**src/rtl/uart_tx_arbiter.sv**
```systemverilog
// uart_tx_arbiter: round-robin arbiter merging two framed byte streams into one UART TX FIFO
module uart_tx_arbiter #(
    parameter int DBIT    = 8,
    parameter int MAX_LEN = 16
) (
    input  logic            clk,
    input  logic            reset_n,
    input  logic            req0_valid,
    input  logic [DBIT-1:0] req0_data,
    input  logic            req0_last,
    output logic            req0_ready,
    input  logic            req1_valid,
    input  logic [DBIT-1:0] req1_data,
    input  logic            req1_last,
    output logic            req1_ready,
    input  logic            tx_full,
    output logic            wr_uart,
    output logic [DBIT-1:0] w_data,
    output logic [1:0]      grant,
    output logic            busy,
    output logic            frame_cut
);
    typedef enum logic [1:0] {IDLE, GNT0, GNT1} state_t;

    state_t     state, state_next;
    logic       ptr, ptr_next;
    logic [7:0] cnt, cnt_next;
    logic       cut, cut_next;
    logic       xfer, own_last, at_max, rel;

    // owner state, round-robin pointer, per-grant byte count and cut pulse
    always_ff @(posedge clk or negedge reset_n) begin
        if (!reset_n) begin
            state <= IDLE;
            ptr   <= 1'b0;
            cnt   <= 8'd0;
            cut   <= 1'b0;
        end else begin
            state <= state_next;
            ptr   <= ptr_next;
            cnt   <= cnt_next;
            cut   <= cut_next;
        end
    end

    // handshake, write path and next owner; the pointer moves only when a grant ends
    always_comb begin
        grant      = {state == GNT1, state == GNT0};
        busy       = state != IDLE;
        req0_ready = (state == GNT0) & ~tx_full;
        req1_ready = (state == GNT1) & ~tx_full;
        xfer       = (req0_ready & req0_valid) | (req1_ready & req1_valid);
        wr_uart    = xfer;
        w_data     = !xfer ? '0 : (state == GNT0) ? req0_data : req1_data;
        own_last   = (state == GNT0) ? req0_last : req1_last;
        at_max     = ({1'b0, cnt} + 9'd1) == 9'(MAX_LEN);
        rel        = xfer & (own_last | at_max);
        cut_next   = rel & ~own_last;
        ptr_next   = rel ? (state == GNT0) : ptr;
        cnt_next   = (state == IDLE) ? 8'd0 : xfer ? cnt + 8'd1 : cnt;
        state_next = rel ? IDLE : state;
        if (state == IDLE)
            state_next = (req0_valid & (~req1_valid | ~ptr)) ? GNT0 : req1_valid ? GNT1 : IDLE;
    end

    assign frame_cut = cut;
endmodule

```
**config.mk**
```make
export PLATFORM = ihp-sg13g2
export DESIGN_NAME = uart_tx_arbiter
export DESIGN_NICKNAME = d
export VERILOG_FILES = /design/src/rtl/uart_tx_arbiter.sv
export SDC_FILE = /design/constraint.sdc
export NUM_CORES = 1
export LEC_CHECK = 0
export BUFFER_PORTS_ARGS = -buffer_cell sg13g2_buf_2
export CAP_MARGIN = 20
export CORE_AREA = 20 20 83 86
export CTS_BUF_LIST = sg13g2_buf_2
export CTS_CLUSTER_SIZE = 6
export DETAILED_ROUTE_END_ITERATION = 10
export DIE_AREA = 0 0 103 106
export GPL_TIMING_DRIVEN = 0
export PLACE_DENSITY = 0.7
export SYNTH_ARGS = -nofsm -noshare
export SYNTH_HDL_FRONTEND = slang
export SYNTH_SLANG_ARGS = --single-unit
```
**constraint.sdc**
```tcl
create_clock -name clk -period 1.75 [get_ports clk]
set_input_delay 0 -clock clk [delete_from_list [all_inputs] [get_ports clk]]
set_output_delay 0 -clock clk [all_outputs]
set_load 0.05 [all_outputs]
```
==> results of run 1 <==
[sequential cells by signal, summed over array words and instances (netlist names)]
name and cells:
cnt 8, frame_cut 1, ptr 1, state 2
[layout make-up]
type | instances | area, um2 | share of cell area
Clock buffer | 3 | 27.2 | 0.0150
Sequential cell | 12 | 588 | 0.323
Inverter | 9 | 50.8 | 0.0279
Timing Repair Buffer | 45 | 403 | 0.222
Buffer | 5 | 49.0 | 0.0269
Multi-Input combinational cell | 73 | 700 | 0.385
[per-stage QoR]
| stage | setup WS, ns | instance area, um2 | total power [mW] | cells |
|---|---|---|---|---|
| after global placement | 0.761 | 1720 | 0.391 | 136 |
| final | 0.349 | 1820 | 0.474 | 147 |
| after CTS | 0.342 | 1800 | 0.474 | 146 |
| after detailed placement | 0.543 | 1770 | 0.393 | 143 |
| after floorplan | 0.622 | 1390 | 0.371 | 99 |
| after global routing | 0.178 | 1820 | 0.490 | 147 |
[metal layers]
| layer | track usage | wire [um] |
|---|---|---|
| Metal5 | 0 | 0 |
| Metal2 | 0.122 | 1690 |
| Metal4 | 0 | 22 |
| Metal3 | 0.0862 | 1910 |
[critical path, cell delays in order, from the launching register on]
cell and delay (ns):
dfrbpq_1 0.26, nand2b_1 0.12, buf_2 0.11, buf_1 0.13
inv_1 0.09, buf_1 0.19, nand2_1 0.10, a21oi_1 0.08
buf_2 0.16
[placed cells by master (no fill, tap or decap), drive strengths merged]
master	Yosys	layout
a21oi	15	15
o21ai	8	8
nor3	1	1
nand3	4	4
mux2	3	3
dfrbpq	12	12
nand3b	3	3
dlygate4sd3	0	1
and4	2	2
nand2	21	21
nor4	1	1
xnor2	1	1
inv	9	9
or3	5	5
buf	5	52
nand4	1	1
nand2b	2	2
nor2	5	5
a21o	1	1
[kinds of logic after synthesis]
logic type	Yosys count
xor+xnor	1
compound gates	24
flops	12
mux	3
simple gates	45
buf+inv	14
[final timing paths]
check                                start   endpoint  cells past startpoint
worst max-delay path              state[0]  w_data[3]                      8
worst min register to register      cnt[3]     cnt[3]                      2
worst max register to register    state[0]        ptr                      6
min in group asynchronous          reset_n     cnt[6]                      2
max in group asynchronous          reset_n     cnt[2]                      2
worst min-delay path            req0_valid   state[0]                      3
[power breakdown]
group	switching (mW)	internal [mW]
registers	0	0.361
logic	0.0114	0.0159
clock network	0.0510	0.0342
total	0.0624	0.411
==> impl_results.md, run 1 <==
- Relative slew margins: 0.905
- Hold Violations, Final: 0
- Fraction of the mapped netlist area in simple logic gates: 0.292
- WHS: 0.0229 ns
- Crit-path max FO: 8
- Antenna violations before repair: 0
- Proportion of layout cells with a drive suffix above 1: 0.313
- Vias per inst: about 5.6
- Cells after Synth: 99
- I/O Pins: 38
- Via count: between 800 and 900
- Placeable Area: roughly 3800 um2
- Pin count of the biggest net entering global routing: 9
- Post-synthesis register bit count: 12
- Mapped cell area: about 1400 um2
- Clk slew on worst S/H paths: 0.06 ns
- Core Rows: 16
- Post-detail-place hpwl: between 3000 and 4000 um
- CP startpoint kind: register
- H-tree depth: 1
- Avg WL per Cell: 24.7 um
- Crit path arrival time: around 1.4 ns
- Cell accounting for the most synthesized area: dfrbpq_1
- Crit path required time: 1.75 ns
- Final net count: between 150 and 200
- Static Leak: ~130 nW
- DR pass1 iterations: 4
- Compound-cell area share of the yosys netlist: 0.163
- Initial core utilization: 0.368
- Vias in the first global route: between 900 and 1000
- Max-fanout violation count: 0
- Antenna Nets Post-Route: 0
- Setup CP Type: register to output pin
- Resize count post-CTS: 0
- Worst min path class: input port to register
- First-pass GRT wire length: roughly 5900 um
- Total Wirelength: roughly 3600 um
- Max VDD drop: ~2400 uV
- Root Buffer: buf_2
- Die footprint: between 10000 and 15000 um2
- CTS tree: done
- Synth cell count leaders: 21 x nand2_1, 14 x a21oi_1, 12 x dfrbpq_1
- RSZ-0062 raised after global routing: false
- PD cells: roughly 260 nW/um2
- Post-CTS Setup Inserts: 0
- GRT overflow: 0
- Main combinational cell family by area after synthesis: simple AND/OR/NAND/NOR gates
- Area Growth Syn to Fin: 31.0%
- Worst slew pin tran: ~0.24 ns
- Post-synthesis xor/xnor area fraction: 0.0105
- Synth warn: 1
- Height of the die: between 100 and 150 um
- Slack of the worst reg-to-reg path: ~0.54 ns
- Largest cells by area after synthesis: dfrbpq_1 42%, nand2_1 11%, a21oi_1 9.2%, o21ai_1 5.2%, or3_1 4.6%
- Syn nets: 122
- Top achievable clock speed: 0.714 GHz
- # setup viols final: 0
- Max_cap viols: 0
- Total GRT Usage: 0.0508
- Port-buffer cells: 37
- Clk buf depth: 2
- Status: completed
- Die width: 103 um
- Final Skew: about 0.0029 ns
- Fill cell count: between 200 and 250
- Tap cells: 0
- Crit share post-route: 0.801
- Core Util, Final: 0.482
- TNS Setup: 0 ns
- Iteration-0 DRC Markers: a little over 50
- Mux share of post-synthesis cell area: 0.0392
- Synth unique cells: 22
- Count of pins over their slew limit: 0
- # DRC: 0
- Most numerous cell in the Yosys netlist: nand2_1
- Clock latency on the worst-skew pair: about 0.16 ns
- Total CTS buffers: 3
- Yosys top cell area share: 0.424
- Sequential area share after synthesis: 0.424
- Crit end category: output pin
- Mean Syn Cell Area: 14.0 um2
- Routability congestion estimate: approximately 0.6
- Hold_buf cts: 0
- Main synth FF type: dfrbpq_1
- Clk sinks: 12
- Fin crit period: roughly 1.4 ns
- Number of diodes: 0
(Power assumes the default switching activity.)
==> run 2, diff against run 1 <==
ABC_AREA = 1   (was unset)
PLACE_DENSITY = 0.71   (was 0.7)
clock period = 1.2 ns   (was 1.75 ns; I/O delays follow)
==> run 2 against run 1 <==
Effect of this change:
- count of clock-buffer cells in the layout is the same
- sequential share of layout area fell by 4.2 points
- final cell count rose by 12%
- area after synthesis is 3.4% lower
- sequential power up 98%
- synthesized cell count grew 6.1%
- clock power is 48% higher
- flip-flop and latch count unchanged
- hold slack lost 0.0080 ns
- critical path type unchanged
- largest power group is now combinational logic
- highest routed layer unchanged
==> impl_results.md, run 2 <==
- Final setup margin: 0.0981 ns (-0.250 ns)
- # setup viols final: 0 (unchanged)
- Critical Path Max Stage Delay: 0.21 ns (-0.05 ns)
- Crit path top cell by count: buf_8
- Worst min path class: input port to register
- Fin crit period: roughly 1.1 ns
- Core Rows: 16 (unchanged)
- Syn nets: 128 (+4.9%)
- Routability congestion estimate: 0.592 (-3.5%)
- Max-fanout violation count: 0 (unchanged)
- Crit-path max FO: 8 (unchanged)
- Mean Syn Cell Area: 12.8 um2 (-8.9%)
- Max reg flops: 8 (unchanged)
- GRT overflow: 0 (unchanged)
- Antenna Nets Post-Route: 0 (unchanged)
- DR WL Metal3: 1710 um (-10%)
- Via count: 883 (+7.9%)
- Static Leak: 118 nW (-8.2%)
- Commonest cells after routing, fill and taps aside: 34 x buf_2, 31 x nand2_1, 15 x buf_1
- Placed cell areas: 1720 um2 (-2.9%)
- Max VDD drop: 4790 uV (+97%)
- H-tree depth: 1 (unchanged)
- # DRC: 0 (unchanged)
- Count of pins over their slew limit: 0 (unchanged)
- Final net count: 190 (+10%)
- Height of the die: 106 um (unchanged)
- Crit-path slowest cell: dfrbpq_2
- Port-buffer cells: 37 (unchanged)
- TNS Setup: 0 ns (unchanged)
- Clock latency on the worst-skew pair: 0.16 ns (about the same)
- Setup CP Type: register to output pin
- I/O Pins: 38 (unchanged)
- Total Wirelength: 3580 um (-1.1%)
- CTS tree: done
- Vias in the first global route: 845 (-9.4%)
- Clk sinks: 12 (unchanged)
- Top achievable clock speed: 0.908 GHz
- Crit path required time: 1.20 ns (-0.55 ns)
- Number of diodes: 0 (unchanged)
- Final Skew: 0.00243 ns (-0.000432 ns)
- Vias per inst: 5.35 (-3.8%)
- Status: completed
- Initial core utilization: 0.355 (-0.0125)
- Most numerous cell in the Yosys netlist: nand2_1
- Post-Place Setup Slack: -0.0582 ns (-0.601 ns)
- Most common cell after layout, fill and taps aside: buf_2
- Largest cells by area after synthesis: dfrbpq_1 44%, nand2_1 17%, a21oi_1 7.4%, nor2_1 5.4%, nor3_1 5.4%
- Worst path cell trace: buf_8, nor2_2, nand3_1, nand2_2, buf_8, inv_2, buf_8, buf_16, a21oi_2, buf_8
- Synth unique cells: 17 (-23%)
- Largest Register: cnt
- Proportion of layout cells with a drive suffix above 1: 0.388 (+0.0750)
- Iteration-0 DRC Markers: 57 (+12%)
- Post-detail-place hpwl: 2890 um (-5.0%)
- Layout Cell Area excl Fill: 2100 um2 (+15%)
- Largest regs: cnt x8, state x2
- CP startpoint kind: register
- Antenna violations before repair: 0 (unchanged)
- Post-synthesis register bit count: 12 (unchanged)
- PD cells: 873 nW/um2 (+230%)
- Root Buffer: buf_2
- Max_cap viols: 0 (unchanged)
- DR pass1 iterations: 4 (unchanged)
- Fill cell count: 228 (-7.3%)
- Synth cell count leaders: 31 x nand2_1, 12 x dfrbpq_1, 11 x a21oi_1, 11 x inv_1, 10 x nor2_1
- First-pass GRT wire length: 5380 um (-9.6%)
- Mapped cell area: 1340 um2 (-3.4%)
- Hold Violations, Final: 0 (unchanged)
- Pin count of the biggest net entering global routing: 9 (unchanged)
- Crit share post-route: 0.918
- Cell accounting for the most synthesized area: dfrbpq_1
- Die footprint: 10900 um2 (unchanged)
- Crit end category: output pin
- Crit path arrival time: 1.10 ns (-0.30 ns)
- Clk buf depth: 2 (unchanged)
- Sequential area share after synthesis: 0.438 (+0.0149)
- Relative slew margins: 0.879 (-0.0258)
- Synth warn: 1 (unchanged)
- Total CTS buffers: 3 (unchanged)
- Metal2 Routed Length: 1840 um (+8.9%)
- Clk slew on worst S/H paths: 0.06 ns (about the same)
- Placeable Area: 3770 um2 (unchanged)
- Cells after Synth: 105 (+6.1%)
- Die width: 103 um (unchanged)
- Worst slew pin tran: 0.304 ns (+0.0648 ns)
- Yosys top cell area share: 0.438 (+0.0149)
- Avg WL per Cell: 21.7 um (-12%)
- Tap cells: 0 (unchanged)
- Area Growth Syn to Fin: 56.6%
- Main synth FF type: dfrbpq_1
- Total GRT Usage: 0.0451 (-0.00568)
- DR WL Metal4: 28 um (+27%)
run 2: cell type report:
cell class | count | area [um2] | share of cell area
inverter | 12 | 68.9 | 0.0328
sequential | 12 | 591 | 0.282
timing repair buffer | 57 | 679 | 0.323
multi-input combinational | 79 | 702 | 0.334
buffer | 2 | 30.8 | 0.0147
clock buffer | 3 | 27.2 | 0.0130
run 2: kinds of logic (layout without fill, tap and decap cells):
kind of cell / Yosys count / count (layout) / share of synthesized area
AND/OR/NAND/NOR: 66 / 66 / 0.401
buffers and inverters: 14 / 74 / 0.0731
AO/OA/AOI/OAI: 13 / 13 / 0.0880
flip-flops: 12 / 12 / 0.438
run 2: metrics by stage:
stage          power (mW)   util  cells  hold slack (ns)
6_report             1.83  0.556    165           0.0149
5_1_grt              1.93  0.556    165       0.00000445
4_1_cts              1.70  0.520    154          0.00771
3_5_place_dp         1.43  0.457    148            0.192
3_3_place_gp         1.37  0.445    142            0.188
2_1_floorplan        1.19      -    105           0.0970
run 2: what timing repair did:
item | CTS | global route
endpoints found under the setup margin | 8 | 8
setup buffers | 3 | 11
endpoints found under the hold margin | 0 | 0
pin swaps | 2 | 4
gates resized for setup | 31 | 8
hold buffers | 0 | 0
run 2: metal layers:
metal,vias to the layer above,share of wire,GRT usage
Metal5,-,0,0
Metal2,407,0.51,0.113
Metal1,470,-,-
Metal4,0,0.0078,0
Metal3,6,0.48,0.0734
run 2: final timing paths:
| path | from | end | slack [ns] | cells past startpoint |
|---|---|---|---|---|
| worst min register to register | cnt[3] | cnt[3] | 0.32 | 2 |
| min in group asynchronous | reset_n | cnt[7] | 0.14 | 2 |
| worst max register to register | state[0] | cnt[6] | 0.15 | 10 |
| max in group asynchronous | reset_n | frame_cut | 0.92 | 2 |
| worst min-delay path | req1_valid | state[1] | 0.01 | 3 |
| worst max-delay path | state[0] | w_data[0] | 0.1 | 10 |
run 2: critical path: cells and delay by family (launching register included):
| family | cells | cell delay, ns |
|---|---|---|
| buffers and inverters | 6 | 0.45 |
| flip-flops | 1 | 0.21 |
| AND/OR/NAND/NOR | 3 | 0.20 |
| AO/OA/AOI/OAI | 1 | 0.07 |
run 2: power breakdown:
part / switching, mW / internal, mW / total, mW
Clock: 0.0759 / 0.0500 / 0.126
Sequential: 0.0483 / 0.665 / 0.713
Combinational: 0.580 / 0.413 / 0.993
==> run 3, diff against run 2 <==
CELL_PAD_IN_SITES_DETAIL_PLACEMENT = 0   (was unset)
CELL_PAD_IN_SITES_GLOBAL_PLACEMENT = 1   (was unset)
CORE_AREA = unset   (was 20 20 83 86)
CORE_MARGIN = 20   (was unset)
CORE_UTILIZATION = 32   (was unset)
DIE_AREA = unset   (was 0 0 103 106)
PLACE_DENSITY = 0.86   (was 0.71)
==> run 3 against run 2 <==
Effect of this change:
- sequential power is essentially flat
- final cell count shrank 6.1%
- count of clock-buffer cells in the layout is the same
- worst setup slack gained 0.00094 ns
- fmax is essentially flat
- largest power group unchanged
- clock power grew 6%
- die area grew 0.46%
==> impl_results.md, run 3 (synthesis results as in run 2) <==
- Power Total: 1.76 mW (-4.1%)
- Worst min path class: input port to register
- Total GRT Usage: 0.0440 (-0.00104)
- Largest regs: cnt x8, state x2
- GRT overflow: 0 (unchanged)
- DR pass1 iterations: 4 (unchanged)
- First-pass GRT wire length: 5280 um (-1.9%)
- Max VDD drop: 3890 uV (-19%)
- Initial core utilization: 0.345 (-0.0106)
- Most common cell after layout, fill and taps aside: buf_2
- Antenna Nets Post-Route: 0 (unchanged)
- Total CTS buffers: 3 (unchanged)
- Critical Path Max Stage Delay: 0.22 ns (about the same)
- Area of the multi-input gates: 702 um2 (unchanged)
- Die footprint: 11000 um2 (+0.46%)
- Largest Register: cnt
- Number of diodes: 0 (unchanged)
- Height of the die: 105 um (-1.2%)
- # setup viols final: 0 (unchanged)
- Delay-heaviest family, CP: buffers and inverters
- Max reg flops: 8 (unchanged)
- Iteration-0 DRC Markers: 35 (-39%)
- WHS: 0.0377 ns (+0.0228 ns)
- Clk sinks: 12 (unchanged)
- Root Buffer: buf_2
- Worst path bufs/invs: 6 (unchanged)
- Max-fanout violation count: 0 (unchanged)
- Proportion of layout cells with a drive suffix above 1: 0.400 (+0.0121)
- Crit-path slowest cell: dfrbpq_2
- Worst slew pin tran: 0.315 ns (+0.0116 ns)
- Area Growth Syn to Fin: 48.8%
- Clock latency on the worst-skew pair: 0.17 ns (about the same)
- Via count: 815 (-7.7%)
- CTS tree: done
- Crit path top cell by count: buf_8
- Setup CP Type: register to output pin
- Clk slew on worst S/H paths: 0.07 ns (about the same)
- Hold_buf cts: 0 (unchanged)
- Placeable Area: 3890 um2 (+3.1%)
- PD cells: 880 nW/um2 (+0.84%)
- Storage element area: 591 um2 (unchanged)
- Tap cells: 0 (unchanged)
- Fill cell count: 241 (+5.7%)
- H-tree depth: 1 (unchanged)
- Core Rows: 16 (unchanged)
- Top achievable clock speed: 0.908 GHz (about the same)
- Relative slew margins: 0.874 (-0.00463)
- Count of pins over their slew limit: 0 (unchanged)
- Final net count: 180 (-5.3%)
- Status: completed
- Crit share post-route: 0.917 (about the same)
- Avg WL per Cell: 22.6 um (+4.0%)
- I/O Pins: 38 (unchanged)
- Max_cap viols: 0 (unchanged)
- Antenna violations before repair: 0 (unchanged)
- Hold Violations, Final: 0 (unchanged)
- Commonest cells after routing, fill and taps aside: 33 x buf_2, 31 x nand2_1, 12 x buf_8
- Port-buffer cells: 37 (unchanged)
- Static Leak: 133 nW (+12%)
- Total Wirelength: 3500 um (-2.3%)
- Vias in the first global route: 836 (-1.1%)
- Worst path cell trace: inv_1, nor2_2, nand3_1, nand2_2, buf_8, inv_2, buf_8, buf_8, a21oi_2, buf_8
- Fin crit period: 1.10 ns (-0.000943 ns)
- Die width: 105 um (+1.7%)
- Pin count of the biggest net entering global routing: 9 (unchanged)
- Crit-path max FO: 8 (unchanged)
- Crit path required time: 1.20 ns (about the same)
- Crit path arrival time: 1.10 ns (about the same)
- # DRC: 0 (unchanged)
- Final Skew: 0.000452 ns (-0.00198 ns)
- Crit end category: output pin
- Post-detail-place hpwl: 2690 um (-7.0%)
- Routability congestion estimate: 0.579 (-2.3%)
- Clk buf depth: 2 (unchanged)
- CP startpoint kind: register
- Vias per inst: 5.26 (-1.7%)
==> run 3: final cells by class <==
| class | count | area share |
|---|---|---|
| Buffer | 2 | 0.0155 |
| Timing Repair Buffer | 47 | 0.288 |
| Inverter | 12 | 0.0345 |
| Sequential cell | 12 | 0.296 |
| Multi-Input combinational cell | 79 | 0.352 |
| Clock buffer | 3 | 0.0136 |
==> run 3: layer usage <==
| metal | vias to the layer above | wire length [um] | GRT usage |
|---|---|---|---|
| Metal2 | 361 | 1750 | 0.105 |
| Metal3 | 7 | 1730 | 0.0750 |
| Metal5 | - | 0 | 0 |
| Metal4 | 0 | 24 | 0 |
| Metal1 | 447 | - | - |
==> run 3: worst paths after layout <==
path	slack (ns)	from	depth (start not counted)	endpoint
worst max-delay path	0.1	state[1]	10	w_data[0]
worst min-delay path	0.04	req1_valid	3	state[1]
worst max register to register	0.16	state[0]	10	state[1]
worst min register to register	0.32	ptr	2	ptr
max in group asynchronous	0.92	reset_n	2	cnt[5]
min in group asynchronous	0.13	reset_n	2	cnt[7]
==> run 3: through the flow <==
stage	utilization	TNS [ns]	area, um2	setup WS [ns]	cells
5_1_grt	0.513	-0.00695	2000	-0.00643	155
2_1_floorplan	-	-0.380	1340	-0.0475	105
6_report	0.513	0	2000	0.0990	155
3_3_place_gp	0.432	0	1680	0.171	142
3_5_place_dp	0.443	-0.339	1720	-0.0461	148
4_1_cts	0.500	0	1940	0.0111	153
==> run 3: tightest hold or removal path, stage by stage <==
cell and delay (ns):
buf_2 0.07, nand3b_1 0.04, nand2_1 0.06
==> run 3: power breakdown <==
part	internal, mW	switching [mW]
registers	0.664	0.0491
clock network	0.0502	0.0836
logic	0.356	0.554
==> run 3: what timing repair did <==
item	in CTS	in global routing
setup endpoints to repair	8	8
pin swaps	2	1
setup buffers	2	2
resized for setup	30	7
gates cloned	0	0
